**config.mk**
```make
export PLATFORM = asap7
export DESIGN_NAME = pc_unit_param
export DESIGN_NICKNAME = d
export VERILOG_FILES = /design/src/rtl/pc_pkg.sv /design/src/rtl/pc_ras.sv /design/src/rtl/pc_unit_param.sv
export SDC_FILE = /design/constraint.sdc
export NUM_CORES = 1
export LEC_CHECK = 0
export BUFFER_PORTS_ARGS = -buffer_cell BUFx2_ASAP7_75t_R
export CAP_MARGIN = 40
export CORE_ASPECT_RATIO = 2
export CORE_MARGIN = 1
export CORE_UTILIZATION = 35
export CORNER = WC
export DETAILED_ROUTE_END_ITERATION = 6
export GPL_TIMING_DRIVEN = 0
export PLACE_DENSITY = 0.64
export RECOVER_POWER = 25
export SETUP_SLACK_MARGIN = 40.0
export SLEW_MARGIN = 20
export SYNTH_ARGS = -nofsm -noshare
export SYNTH_HDL_FRONTEND = slang
export SYNTH_SLANG_ARGS = --single-unit
```
**constraint.sdc**
```tcl
# times in ps, capacitances in fF
create_clock -name clk -period 850 [get_ports clk]
set_input_delay 85 -clock clk [delete_from_list [all_inputs] [get_ports clk]]
set_output_delay 85 -clock clk [all_outputs]
set_load 3 [all_outputs]
```
**src/rtl/pc_pkg.sv**
```systemverilog
// ---------------------------------------------------------------------------
// pc_pkg
// Shared definitions for the program-counter unit.
//   SEL_W            width of the next-PC source select
//   SEL_SEQ..SEL_RET encodings of the next-PC source select (6 and 7 act as SEQ)
//   word_aligned()   true when an address has its two low bits clear
// ---------------------------------------------------------------------------
package pc_pkg;

  localparam int SEL_W = 3;

  localparam logic [SEL_W-1:0] SEL_SEQ = 3'd0;
  localparam logic [SEL_W-1:0] SEL_BR  = 3'd1;
  localparam logic [SEL_W-1:0] SEL_J   = 3'd2;
  localparam logic [SEL_W-1:0] SEL_JR  = 3'd3;
  localparam logic [SEL_W-1:0] SEL_JAL = 3'd4;
  localparam logic [SEL_W-1:0] SEL_RET = 3'd5;

  function automatic logic word_aligned(input logic [1:0] lsbs);
    return (lsbs == 2'b00);
  endfunction

endpackage

```
**src/rtl/pc_ras.sv**
```systemverilog
// ---------------------------------------------------------------------------
// pc_ras
// Return address stack kept as a circular buffer with a top pointer and an
// entry count. Pushing onto a full stack overwrites the oldest entry and sets
// the sticky overflow flag; popping an empty stack changes nothing.
//   clk    in   rising-edge clock
//   reset  in   synchronous, active-low reset (empties the stack, clears ovf)
//   push   in   push din this cycle
//   pop    in   pop the top entry this cycle (never together with push)
//   din    in   WIDTH-bit value to push
//   top    out  WIDTH-bit value of the most recent entry
//   empty  out  stack holds no entries
//   full   out  stack holds RAS_DEPTH entries
//   ovf    out  sticky: a push overwrote the oldest entry
// ---------------------------------------------------------------------------
module pc_ras
  import pc_pkg::*;
#(
  parameter int WIDTH     = 32,
  parameter int RAS_DEPTH = 4
) (
  input  logic             clk,
  input  logic             reset,
  input  logic             push,
  input  logic             pop,
  input  logic [WIDTH-1:0] din,
  output logic [WIDTH-1:0] top,
  output logic             empty,
  output logic             full,
  output logic             ovf
);

  localparam int PTR_W = $clog2(RAS_DEPTH);
  localparam int CNT_W = PTR_W + 1;
  localparam logic [CNT_W-1:0] CNT_MAX = CNT_W'(RAS_DEPTH);

  logic [WIDTH-1:0] mem [RAS_DEPTH];
  logic [PTR_W-1:0] top_ptr;
  logic [PTR_W-1:0] next_ptr;
  logic [CNT_W-1:0] count;

  // With a power-of-two depth the pointer wraps naturally, so the slot after
  // the top of a full stack is exactly the oldest entry.
  assign next_ptr = top_ptr + PTR_W'(1);
  assign top      = mem[top_ptr];
  assign empty    = (count == '0);
  assign full     = (count == CNT_MAX);

  always_ff @(posedge clk) begin
    if (!reset) begin
      top_ptr <= '0;
      count   <= '0;
      ovf     <= 1'b0;
    end else if (push) begin
      top_ptr <= next_ptr;
      if (full) begin
        ovf <= 1'b1;
      end else begin
        count <= count + CNT_W'(1);
      end
    end else if (pop && !empty) begin
      top_ptr <= top_ptr - PTR_W'(1);
      count   <= count - CNT_W'(1);
    end
  end

  // Storage needs no reset: entries are only read once the count covers them.
  always_ff @(posedge clk) begin
    if (reset && push) begin
      mem[next_ptr] <= din;
    end
  end

endmodule

```
**src/rtl/pc_unit_param.sv**
```systemverilog
// ---------------------------------------------------------------------------
// pc_unit_param
// Parametrised program-counter unit. Holds the PC, selects the next PC from
// sequential / branch / jump / register-jump / JAL / return sources, keeps a
// return address stack, supports stalling and traps misaligned targets.
//   clk         in   rising-edge clock
//   reset       in   synchronous, active-low reset (wins over en)
//   en          in   1 = advance, 0 = stall (state held, pulses drop)
//   sel         in   next-PC source (SEL_* in pc_pkg; 6,7 act as SEQ)
//   br_taken    in   branch condition, used only for SEL_BR
//   imm16       in   signed branch offset in words
//   tgt26       in   jump target field in words
//   reg_tgt     in   JR target and fallback target for RET on an empty stack
//   pc          out  current PC
//   pc_plus     out  pc + INC (combinational)
//   misaligned  out  pulse: the last update trapped to TRAP_VEC
//   ras_empty   out  return stack holds no entries
//   ras_full    out  return stack holds RAS_DEPTH entries
//   ras_ovf     out  sticky: a JAL push overwrote the oldest entry
//   ras_miss    out  pulse: RET issued while the return stack was empty
// ---------------------------------------------------------------------------
module pc_unit_param
  import pc_pkg::*;
#(
  parameter int               WIDTH     = 32,
  parameter logic [WIDTH-1:0] RESET_VEC = '0,
  parameter logic [WIDTH-1:0] TRAP_VEC  = WIDTH'('h80),
  parameter int               INC       = 4,
  parameter int               RAS_DEPTH = 4
) (
  input  logic             clk,
  input  logic             reset,
  input  logic             en,
  input  logic [SEL_W-1:0] sel,
  input  logic             br_taken,
  input  logic [15:0]      imm16,
  input  logic [25:0]      tgt26,
  input  logic [WIDTH-1:0] reg_tgt,
  output logic [WIDTH-1:0] pc,
  output logic [WIDTH-1:0] pc_plus,
  output logic             misaligned,
  output logic             ras_empty,
  output logic             ras_full,
  output logic             ras_ovf,
  output logic             ras_miss
);

  logic [WIDTH-1:0] br_off;
  logic [WIDTH-1:0] jump_tgt;
  logic [WIDTH-1:0] cand;
  logic [WIDTH-1:0] ras_top;
  logic             ret_miss;
  logic             trap;
  logic             ras_push;
  logic             ras_pop;

  assign pc_plus = pc + WIDTH'(INC);

  // Word offset sign-extended and scaled to bytes.
  assign br_off = {{(WIDTH-18){imm16[15]}}, imm16, 2'b00};

  // The jump keeps the region bits above bit 27 of the sequential PC; at the
  // minimum width there are none left to keep.
  generate
    if (WIDTH > 28) begin : g_jump_region
      assign jump_tgt = {pc_plus[WIDTH-1:28], tgt26, 2'b00};
    end else begin : g_jump_flat
      assign jump_tgt = {tgt26, 2'b00};
    end
  endgenerate

  // Next-PC candidate before the alignment check.
  always_comb begin
    cand     = pc_plus;
    ret_miss = 1'b0;
    case (sel)
      SEL_BR: begin
        if (br_taken) begin
          cand = pc_plus + br_off;
        end
      end
      SEL_J, SEL_JAL: cand = jump_tgt;
      SEL_JR:         cand = reg_tgt;
      SEL_RET: begin
        if (ras_empty) begin
          cand     = reg_tgt;
          ret_miss = 1'b1;
        end else begin
          cand = ras_top;
        end
      end
      default: cand = pc_plus;
    endcase
  end

  assign trap = !word_aligned(cand[1:0]);

  // A trapping cycle leaves the return stack untouched.
  assign ras_push = reset && en && (sel == SEL_JAL) && !trap;
  assign ras_pop  = reset && en && (sel == SEL_RET) && !trap && !ras_empty;

  // PC register and the one-cycle status pulses.
  always_ff @(posedge clk) begin
    if (!reset) begin
      pc         <= RESET_VEC;
      misaligned <= 1'b0;
      ras_miss   <= 1'b0;
    end else if (en) begin
      pc         <= trap ? TRAP_VEC : cand;
      misaligned <= trap;
      ras_miss   <= ret_miss;
    end else begin
      misaligned <= 1'b0;
      ras_miss   <= 1'b0;
    end
  end

  pc_ras #(
    .WIDTH    (WIDTH),
    .RAS_DEPTH(RAS_DEPTH)
  ) u_ras (
    .clk  (clk),
    .reset(reset),
    .push (ras_push),
    .pop  (ras_pop),
    .din  (pc_plus),
    .top  (ras_top),
    .empty(ras_empty),
    .full (ras_full),
    .ovf  (ras_ovf)
  );

endmodule

```
### Yosys cells after proc, flatten, opt, wreduce, memory -nomap -nowiden

Memories as Yosys holds them, arrays and structs flattened. A register that Yosys moved wholly into a read port is not among the register bits.
Cells that the tools add are included.

| storage, ports and cells | value |
|---|---|
| memories | 1 |
| logic and storage cells | 52 |
| input bits | 81 |
| bits in registers | 40 |
| bits in writable memories | 128 |

Memories:

| name | depth | width | rd ports | clocked after memory_dff | wr ports | line | source |
|---|---|---|---|---|---|---|---|
| u_ras.mem | 4 | 32 | 1 | 1 | 1 | pc_ras.sv:37 | `logic [WIDTH-1:0] mem [RAS_DEPTH];` |

| cells by class | value |
|---|---|
| multiplexer cells | 14 |
| reductions and logical operators | 18 |
| add/subtract/negate cells | 6 |
| equality and inequality tests | 7 |

Operators with widths:

| cell | number |
|---|---|
| $pmux 32 s4 | 1 |
| $mux 32 | 3 |
| $add 32x3->32 const B | 1 |
| $add 32x32->32 | 1 |
| $eq 3x3->1 const B | 3 |
| $mux 3 | 3 |
| $logic_and 1x1->1 | 8 |
| $mux 2 | 4 |
| $eq 3x2->1 const B | 2 |
| $reduce_and 2->1 | 3 |
| $add 3x1->3 const B | 1 |
| $eq 3x1->1 const B | 1 |
| $logic_not 3->1 | 1 |
| $mux 1 | 3 |
| $reduce_and 3->1 | 1 |
| $sub 3x1->3 const B | 1 |
| $add 2x1->2 const B | 1 |
| $logic_not 1->1 | 2 |
| $logic_not 2->1 | 1 |
| $ne 2x2->1 const B | 1 |
| $reduce_bool 2->1 | 1 |
| $reduce_or 2->1 | 1 |
| $sub 2x1->2 const B | 1 |

### Logic depth before layout (Yosys ltp)

Gate-level depths: netlist of run 1.

| depth | value |
|---|---|
| word-level depth | 12 |
| mapped depth | 18 |

### Modules after synthesis

A second synthesis of run 1 with hierarchy kept.

| unflattened totals | value |
|---|---|
| cells, all modules | 1452 |
| area, all modules | 173.312 sq um |

Modules (own cells, without submodules):

| module | area each (sq um) | cells an instance | instances |
|---|---|---|---|
| pc_ras | 90.469 | 711 | 1 |
| pc_unit_param | 82.844 | 741 | 1 |

### Worst setup path before layout of run 1

Ideal clock, no wire load.

| path | value |
|---|---|
| path type | reg-to-reg |
| start point | register pc[2] |
| end point | register pc[23] |
| data arrival time | 890.6 ps |
| setup time | 7.9 ps |
| slack | -48.5 ps |
| stages on the path, launching flop included | 18 |
| period minus slack after synthesis | 898.5 ps |
| cell sequence | DFFHQNx1 > BUFx3 > XOR2x2 > FAx1 > INVx1 > FAx1 > AND3x1 > OR4x1 > OAI21x1 > AO221x1 > AOI21x1 > OA21x2 > OA211x2 > AO21x1 > XNOR2x1 > AO221x1 > OA211x2 > BUFx6f |

| between the ends | value |
|---|---|
| word-level cells in the longest chain between the ends | 5 |

Ends and longest elaborated chain:

| element | line | source |
|---|---|---|
| start: declaration | pc_unit_param.sv:39 | `output logic [WIDTH-1:0] pc,` |
| start signal: assignment | pc_unit_param.sv:109 | `pc <= trap ? TRAP_VEC : cand;` |
| $add 32x3->32 | pc_unit_param.sv:57 | `assign pc_plus = pc + WIDTH'(INC);` |
| net pc_plus[3] | pc_unit_param.sv:40 | `output logic [WIDTH-1:0] pc_plus,` |
| $add 32x32->32 | pc_unit_param.sv:79 | `cand = pc_plus + br_off;` |
| $mux 32 | pc_unit_param.sv:78 | `if (br_taken) begin` |
| $pmux 32 s4 | pc_unit_param.sv:76 | `case (sel)` |
| $mux 32 | pc_unit_param.sv:109 |  |

The timed path passes the listed nets, and every way through them passes these cells.
A chain may end at the register's enable or synchronous reset.

### Worst setup path after layout of run 1

| path | value |
|---|---|
| start point | register pc[2] |
| end point | register pc[19] |

| between the ends | value |
|---|---|
| word-level cells in the longest chain between the ends | 5 |

Ends and longest elaborated chain:

| element | line |
|---|---|
| $add 32x3->32 (*) | pc_unit_param.sv:57 |
| $add 32x32->32 | pc_unit_param.sv:79 |
| $mux 32 | pc_unit_param.sv:78 |
| $pmux 32 s4 (*) | pc_unit_param.sv:76 |
| $mux 32 (*) | pc_unit_param.sv:109 |

Every way passes the cells marked *; elsewhere a longest branch is shown, timed or not.

==> reports/metrics.yaml, run 1 <==
hold_path:
  hold_start: "reset"
  holdPathStages: 3
  hold_path_class: "in -> reg"
  min_delay_worst_endpoint: "u_ras.ovf"
clocking:
  cts-root-buf: "BUFx8"
  cts_buffers: 25
  cts.sinks: 160
  cts_tree: "done"
  clk_pin_slew_ps: 23
  clkLatencyLatePin_ps: 124
  clockBufferDepth: 3
  cts_max_level: 4
  ctsHoldBuffers: 0
power_and_ir_drop:
  clockPowerShare_pct: 34.2
  cellPowerDensity_nw_per_um2: 2660
  p_sw_mw: 0.151
  swShare_pct: 27.6
  p_comb_share_pct: 27.5
  irDropWorstVdd_uv: 1060
  p_leak_nw: 2820
  seq_power_share_pct: 38.3
  p_int_mw: 0.393
placement:
  place_inst: 1831
  hpwlAfterDp_mm: 4.54
  port_buffers: 136
  place.gp.congestion: 0.651
worst_setup_path:
  path_class: "reg -> reg"
  max_stage_delay_ps: 90
  cp.required_ps: 965
  timing.rr.start: "pc[2]"
  arrival_ps: 963
  worstPathMaxFanout: 6
  r2r_slack_ps: 2
  r2r_cells: 18
  cp_top_family: "compound AO/OA/AOI/OAI gates"
  cp-start-kind: "flop"
  timing.rr.end: "pc[19]"
  end_kind: "flop"
  crit_chain: "BUFx6f -> XOR2x2 -> FAx1 -> INVx1 -> FAx1 -> AND3x1 -> OR4x1 -> OAI21x1 -> AO221x2 -> AOI21x1 -> BUFx3 -> OA21x2 -> XNOR2x1 -> AND2x2 -> XNOR2x2 -> AO21x1 -> OA211x2 -> BUFx3"
  crit_slowest_cell: "DFFHQNx1"
  path_buf_inv: 4
timing:
  hold_viol: 0
  tightest_slew_ps: 163
  hold_ws_ps: 16.9
  setup_violations: 0
  slew_violations: 0
  rsz0062_at_grt: "true"
  period_share_pct: 99.8
  fin_tns_setup_ps: 0
  fmax_mhz: 1180
  relSlewSlack_pct: 49.1
  fin_skew_ps: 10.3
  post-route-min-period_ps: 848
yosys:
  synth-main-ff-cell: "DFFHQNx1"
  syn-mean-instance-area_um2: 0.119
  synth_cells: 1460
  ys_ff_latch: 160
  yosysSeqAreaShare_pct: 26.8
  synth_area_um2: 174
  synth-async-reset-ratio_pct: 0
  yosysWarnings: 1
  synthDistinctLibCells: 53
floorplan:
  fp.coreArea_um2: 492
  fp.dieH_um: 33.5
  core.rowCount: 116
  die_area_um2: 595
  io_pins: 150
  fp.dieW_um: 17.8
  start_util_pct: 35.3
run:
  max-cap-violations: 0
finish:
  seqCellArea_um2: 46.7
  mostFrequentLayoutCells: "BUFx2 (307), AO21x1 (187), DFFHQNx1 (160), INVx1 (112), NOR2x1 (111)"
  mostFrequentLayoutCell: "BUFx2"
  finalNetCount: 1791
  layout-drive-gt1-share_pct: 44.9
  nFillCells: 2546
  syn_to_final_growth_pct: 18.3
  antenna_cells: 0
  layoutNonFillerInstCount: 1945
  multi_input_area_um2: 112
grt:
  grt_pass1_vias: 13296
  grt_max_degree: 15
  grt_pass1_wl_mm: 7.92
  grt_use_total_pct: 11.0
  gr-total-overflow: 0
detailed_routing:
  viasPerCell: 7.73
  avgRoutedWirePerCell_um: 2.90
  vias: 15036
  dr.pass1.iters: 4
  dr.first_iter.drc_count: 396
  ant_nets: 0
  remaining_drc_errors: 0
  wl_mm: 5.64
status:
  status: "finished clean"
==> worst max path at each step <==
| stage | startpoint | endpoint | slack, ps | cells after the start |
|---|---|---|---|---|
| finish | pc[2] | pc[19] | 2 | 18 |
| global route | pc[2] | pc[19] | -20 | 18 |
| CTS | pc[2] | pc[23] | 0.6 | 18 |
| detailed placement | pc[2] | pc[17] | -107 | 17 |
| global placement | pc[2] | pc[17] | -109 | 17 |
| floorplan | pc[2] | pc[23] | -26 | 17 |
==> layout make-up <==
class	count	share of cell area, %
Buffer	132	5.20
Clock buffer	32	3.16
Inverter	122	2.75
Multi-Input combinational cell	1045	54.6
Sequential cell	160	22.7
Tap cell	232	3.29
Tie cell	4	0.0851
Timing Repair Buffer	218	8.25
==> logic make-up (layout without fill, tap and decap cells) <==
group | count (synthesis) | in the layout | share of synthesized area (%)
adders and majority gates | 6 | 6 | 0.537
DFF | 160 | 160 | 26.8
and+or+nand+nor | 481 | 481 | 25.6
AOI/OAI and AO/OA | 492 | 492 | 31.7
buffers and inverters | 254 | 504 | 9.11
other | 1 | 4 | 0.0252
xor gates and xnor gates | 66 | 66 | 6.17
==> metrics by stage <==
stage               cell area [um^2]  power (mW)  setup WS, ps  util, %
floorplan                        174       0.327         -25.9        -
global placement                 191       0.354          -109     38.7
detailed placement               191       0.355          -107     38.7
CTS                              200       0.542         0.592     40.7
global route                     206       0.560         -20.2     41.8
finish                           206       0.547          1.85     41.8
==> sequential cells by signal (all words and copies together), names as in the netlist, named ones only <==
name           flops
misaligned         1
u_ras.top_ptr      2
u_ras.count        3
u_ras.ovf          1
u_ras.mem        120
ras_miss           1
pc                30
==> power groups by stage <==
| stage | registers [mW] | clock network (mW) | logic [mW] |
|---|---|---|---|
| after global routing | 0.210 | 0.194 | 0.155 |
| final | 0.209 | 0.187 | 0.150 |
| after floorplan | 0.214 | 0 | 0.113 |
| after CTS | 0.209 | 0.188 | 0.145 |
| after detailed placement | 0.215 | 0 | 0.140 |
| after global placement | 0.215 | 0 | 0.139 |
==> per-layer routing <==
layer / global-route usage (%) / share of wire, % / routed length (um)
M2: 19.2 / 30 / 1680
M6: 0 / 0 / 0
M4: 2.67 / 8.9 / 504
M3: 26.5 / 56 / 3170
M7: 0 / 0 / 0
M5: 4.08 / 5.0 / 281
==> worst min-delay path, stage by stage <==
cell     delay [ps]
BUFx2            31
INVx1            25
AOI21x1          16
==> cell usage after synthesis, drive strengths merged, types with 10 or more instances <==
cell / number / area (um^2)
AND2: 82 / 7.29
AND3: 32 / 2.80
AND4: 15 / 1.53
AND5: 14 / 1.63
AO21: 192 / 16.8
AO221: 31 / 4.52
AO222: 12 / 2.10
AO32: 10 / 1.17
AOI21: 23 / 2.68
BUF: 132 / 10.3
DFFHQN: 160 / 46.7
INV: 122 / 5.51
NAND2: 93 / 8.19
NOR2: 113 / 9.94
OA21: 88 / 8.98
OA211: 58 / 6.77
OAI21: 34 / 3.97
OR2: 34 / 2.97
OR3: 53 / 4.65
OR4: 22 / 2.25
XNOR2: 60 / 9.74
==> repair_timing <==
item | 4_1_cts | 5_1_grt
pin swaps | 19 | 76
setup buffers | 27 | 54
cloned | 0 | 1
gates resized for setup | 21 | 33
endpoints found under the hold margin | 0 | 0
setup endpoints to repair | 20 | 14
(Power assumes the default switching activity.)
==> run 2: changes to the inputs <==
--- a/config.mk
+++ b/config.mk
@@ -13,7 +13,7 @@
 export CORNER = WC
 export DETAILED_ROUTE_END_ITERATION = 6
 export GPL_TIMING_DRIVEN = 0
-export PLACE_DENSITY = 0.64
+export PLACE_DENSITY = 0.62
 export RECOVER_POWER = 25
 export SETUP_SLACK_MARGIN = 40.0
 export SLEW_MARGIN = 20
==> constraint.sdc (replaced) <==
# times in ps, capacitances in fF
create_clock -name clk -period 950 [get_ports clk]
set_input_delay 95 -clock clk [delete_from_list [all_inputs] [get_ports clk]]
set_output_delay 95 -clock clk [all_outputs]
set_load 3 [all_outputs]
==> reports/metrics.yaml, run 2 (synthesis gave the netlist of run 1 again) <==
floorplan:
  core.rowCount: 116
  fp.dieW_um: 17.8
  fp.dieH_um: 33.5
  die_area_um2: 595
  io_pins: 150
  fp.coreArea_um2: 492
  start_util_pct: 35.3
finish:
  layout-drive-gt1-share_pct: 41.6
  syn_to_final_growth_pct: 13.8
  nFillCells: 2554
  finalNetCount: 1718
  mostFrequentLayoutCell: "BUFx2"
  largest_register_ffs: 120
  regMostFlops: "u_ras.mem"
  reg.largest.list: "u_ras.mem x120, pc x30, u_ras.count x3"
  utilization_pct: 40.2
  antenna_cells: 0
  mostFrequentLayoutCells: "BUFx2 (264), AO21x1 (190), DFFHQNx1 (160), INVx1 (115), NOR2x1 (111)"
timing:
  setup_violations: 0
  relSlewSlack_pct: 50.9
  period_share_pct: 94.2
  tightest_slew_ps: 157
  slew_violations: 0
  fmax_mhz: 1120
  fin_skew_ps: 9.29
  fin_ws_ps: 54.6
  hold_viol: 0
  rsz0062_at_grt: "false"
  post-route-min-period_ps: 895
worst_setup_path:
  path_buf_inv: 4
  cp.required_ps: 1065
  r2r_cells: 16
  worstPathMaxFanout: 10
  path_class: "reg -> reg"
  crit_slowest_cell: "XNOR2x2"
  crit_chain: "BUFx2 -> OR4x1 -> BUFx6f -> BUFx12f -> OR3x1 -> NOR3x1 -> XNOR2x2 -> AO32x1 -> AND2x2 -> AOI221x1 -> XNOR2x2 -> AND2x4 -> XNOR2x1 -> AO221x1 -> OA211x2 -> BUFx3"
  r2r_slack_ps: 55
  critPathMostFrequentCell: "XNOR2x2"
  end_kind: "flop"
  max_stage_delay_ps: 78
  cp-start-kind: "flop"
  cp_top_family: "simple AND/OR/NAND/NOR gates"
  crit_cells: 16
  arrival_ps: 1011
placement:
  hpwlAfterDp_mm: 4.60
  place.gp.congestion: 0.652
  port_buffers: 136
  dp_slack_ps: -44.3
clocking:
  cts_tree: "done"
  clockBufferDepth: 3
  cts.sinks: 160
  cts_buffers: 25
  clkLatencyLatePin_ps: 123
  cts_max_level: 4
  ctsHoldBuffers: 0
  cts-root-buf: "BUFx8"
  clk_pin_slew_ps: 24
power_and_ir_drop:
  p_leak_nw: 2620
  finalPower_mw: 0.482
  irDropWorstVdd_uv: 978
  cellPowerDensity_nw_per_um2: 2440
detailed_routing:
  ant_nets: 0
  vias: 14563
  avgRoutedWirePerCell_um: 2.99
  remaining_drc_errors: 0
  dr.first_iter.drc_count: 335
  viasPerCell: 7.78
  dr.pass1.iters: 4
  wl_mm: 5.59
grt:
  gr-total-overflow: 0
  grt_max_degree: 15
  grt_use_total_pct: 11.0
  grt_pass1_wl_mm: 7.93
  grt_pass1_vias: 13287
status:
  status: "finished clean"
run:
  max-cap-violations: 0
hold_path:
  holdPathStages: 3
  hold_path_class: "in -> reg"
[run 2: cell types whose count changed in the layout (fill, tap and decap cells not counted), sizes merged]
cell  before  now
BUF      382  308
[run 2: power by group]
| group | total, mW | internal [mW] | leakage [nW] | switching, mW |
|---|---|---|---|---|
| registers | 0.187 | 0.177 | 459 | 0.00942 |
| clock network | 0.167 | 0.106 | 130 | 0.0606 |
| logic | 0.128 | 0.0628 | 2030 | 0.0631 |
[run 2: final cells by class]
| class | instances | area [um^2] | area share (%) |
|---|---|---|---|
| Buffer | 132 | 10.2 | 5.15 |
| Sequential cell | 160 | 46.7 | 23.6 |
| Tie cell | 4 | 0.175 | 0.0884 |
| Timing Repair Buffer | 145 | 10.6 | 5.35 |
| Inverter | 122 | 5.50 | 2.78 |
| Clock buffer | 31 | 6.46 | 3.27 |
| Multi-Input combinational cell | 1045 | 111 | 56.4 |
| Tap cell | 232 | 6.77 | 3.42 |
[run 2: repair_timing]
| action | in CTS | in global routing |
|---|---|---|
| resized for setup | 2 | 2 |
| pin swaps | 4 | 5 |
| endpoints found under the setup margin | 9 | 7 |
| setup buffers | 5 | 4 |
[run 2: through the flow]
stage / instances / instance area (um^2) / TNS, ps / hold WS, ps
after floorplan: 1463 / 174 / 0 / 75.7
after global placement: 1831 / 191 / -200 / 88.9
after detailed placement: 1831 / 191 / -203 / 89.7
after CTS: 1867 / 198 / 0 / 18.0
after global routing: 1871 / 198 / 0 / 21.2
final: 1871 / 198 / 0 / 22.2
[run 2: worst paths after layout]
path,end,startpoint
max,pc[20],pc[3]
min,u_ras.ovf,reset
max reg2reg,pc[20],pc[3]
min reg2reg,u_ras.ovf,u_ras.ovf
[run 2: routing by layer]
| metal | vias to the layer above | wire length [um] | GRT usage (%) |
|---|---|---|---|
| M7 | - | 8 | 0.141 |
| M5 | 2 | 211 | 3.27 |
| M3 | 964 | 3190 | 27.2 |
| M6 | 2 | 0 | 0.0104 |
| M2 | 8004 | 1670 | 19.5 |
| M1 | 5420 | - | - |
| M4 | 171 | 506 | 2.54 |
[run 2: tightest hold or removal path: cells and delay by family]
family                 cells  cell delay (ps)
buffers and inverters      2               53
AO/OA/AOI/OAI              1               15
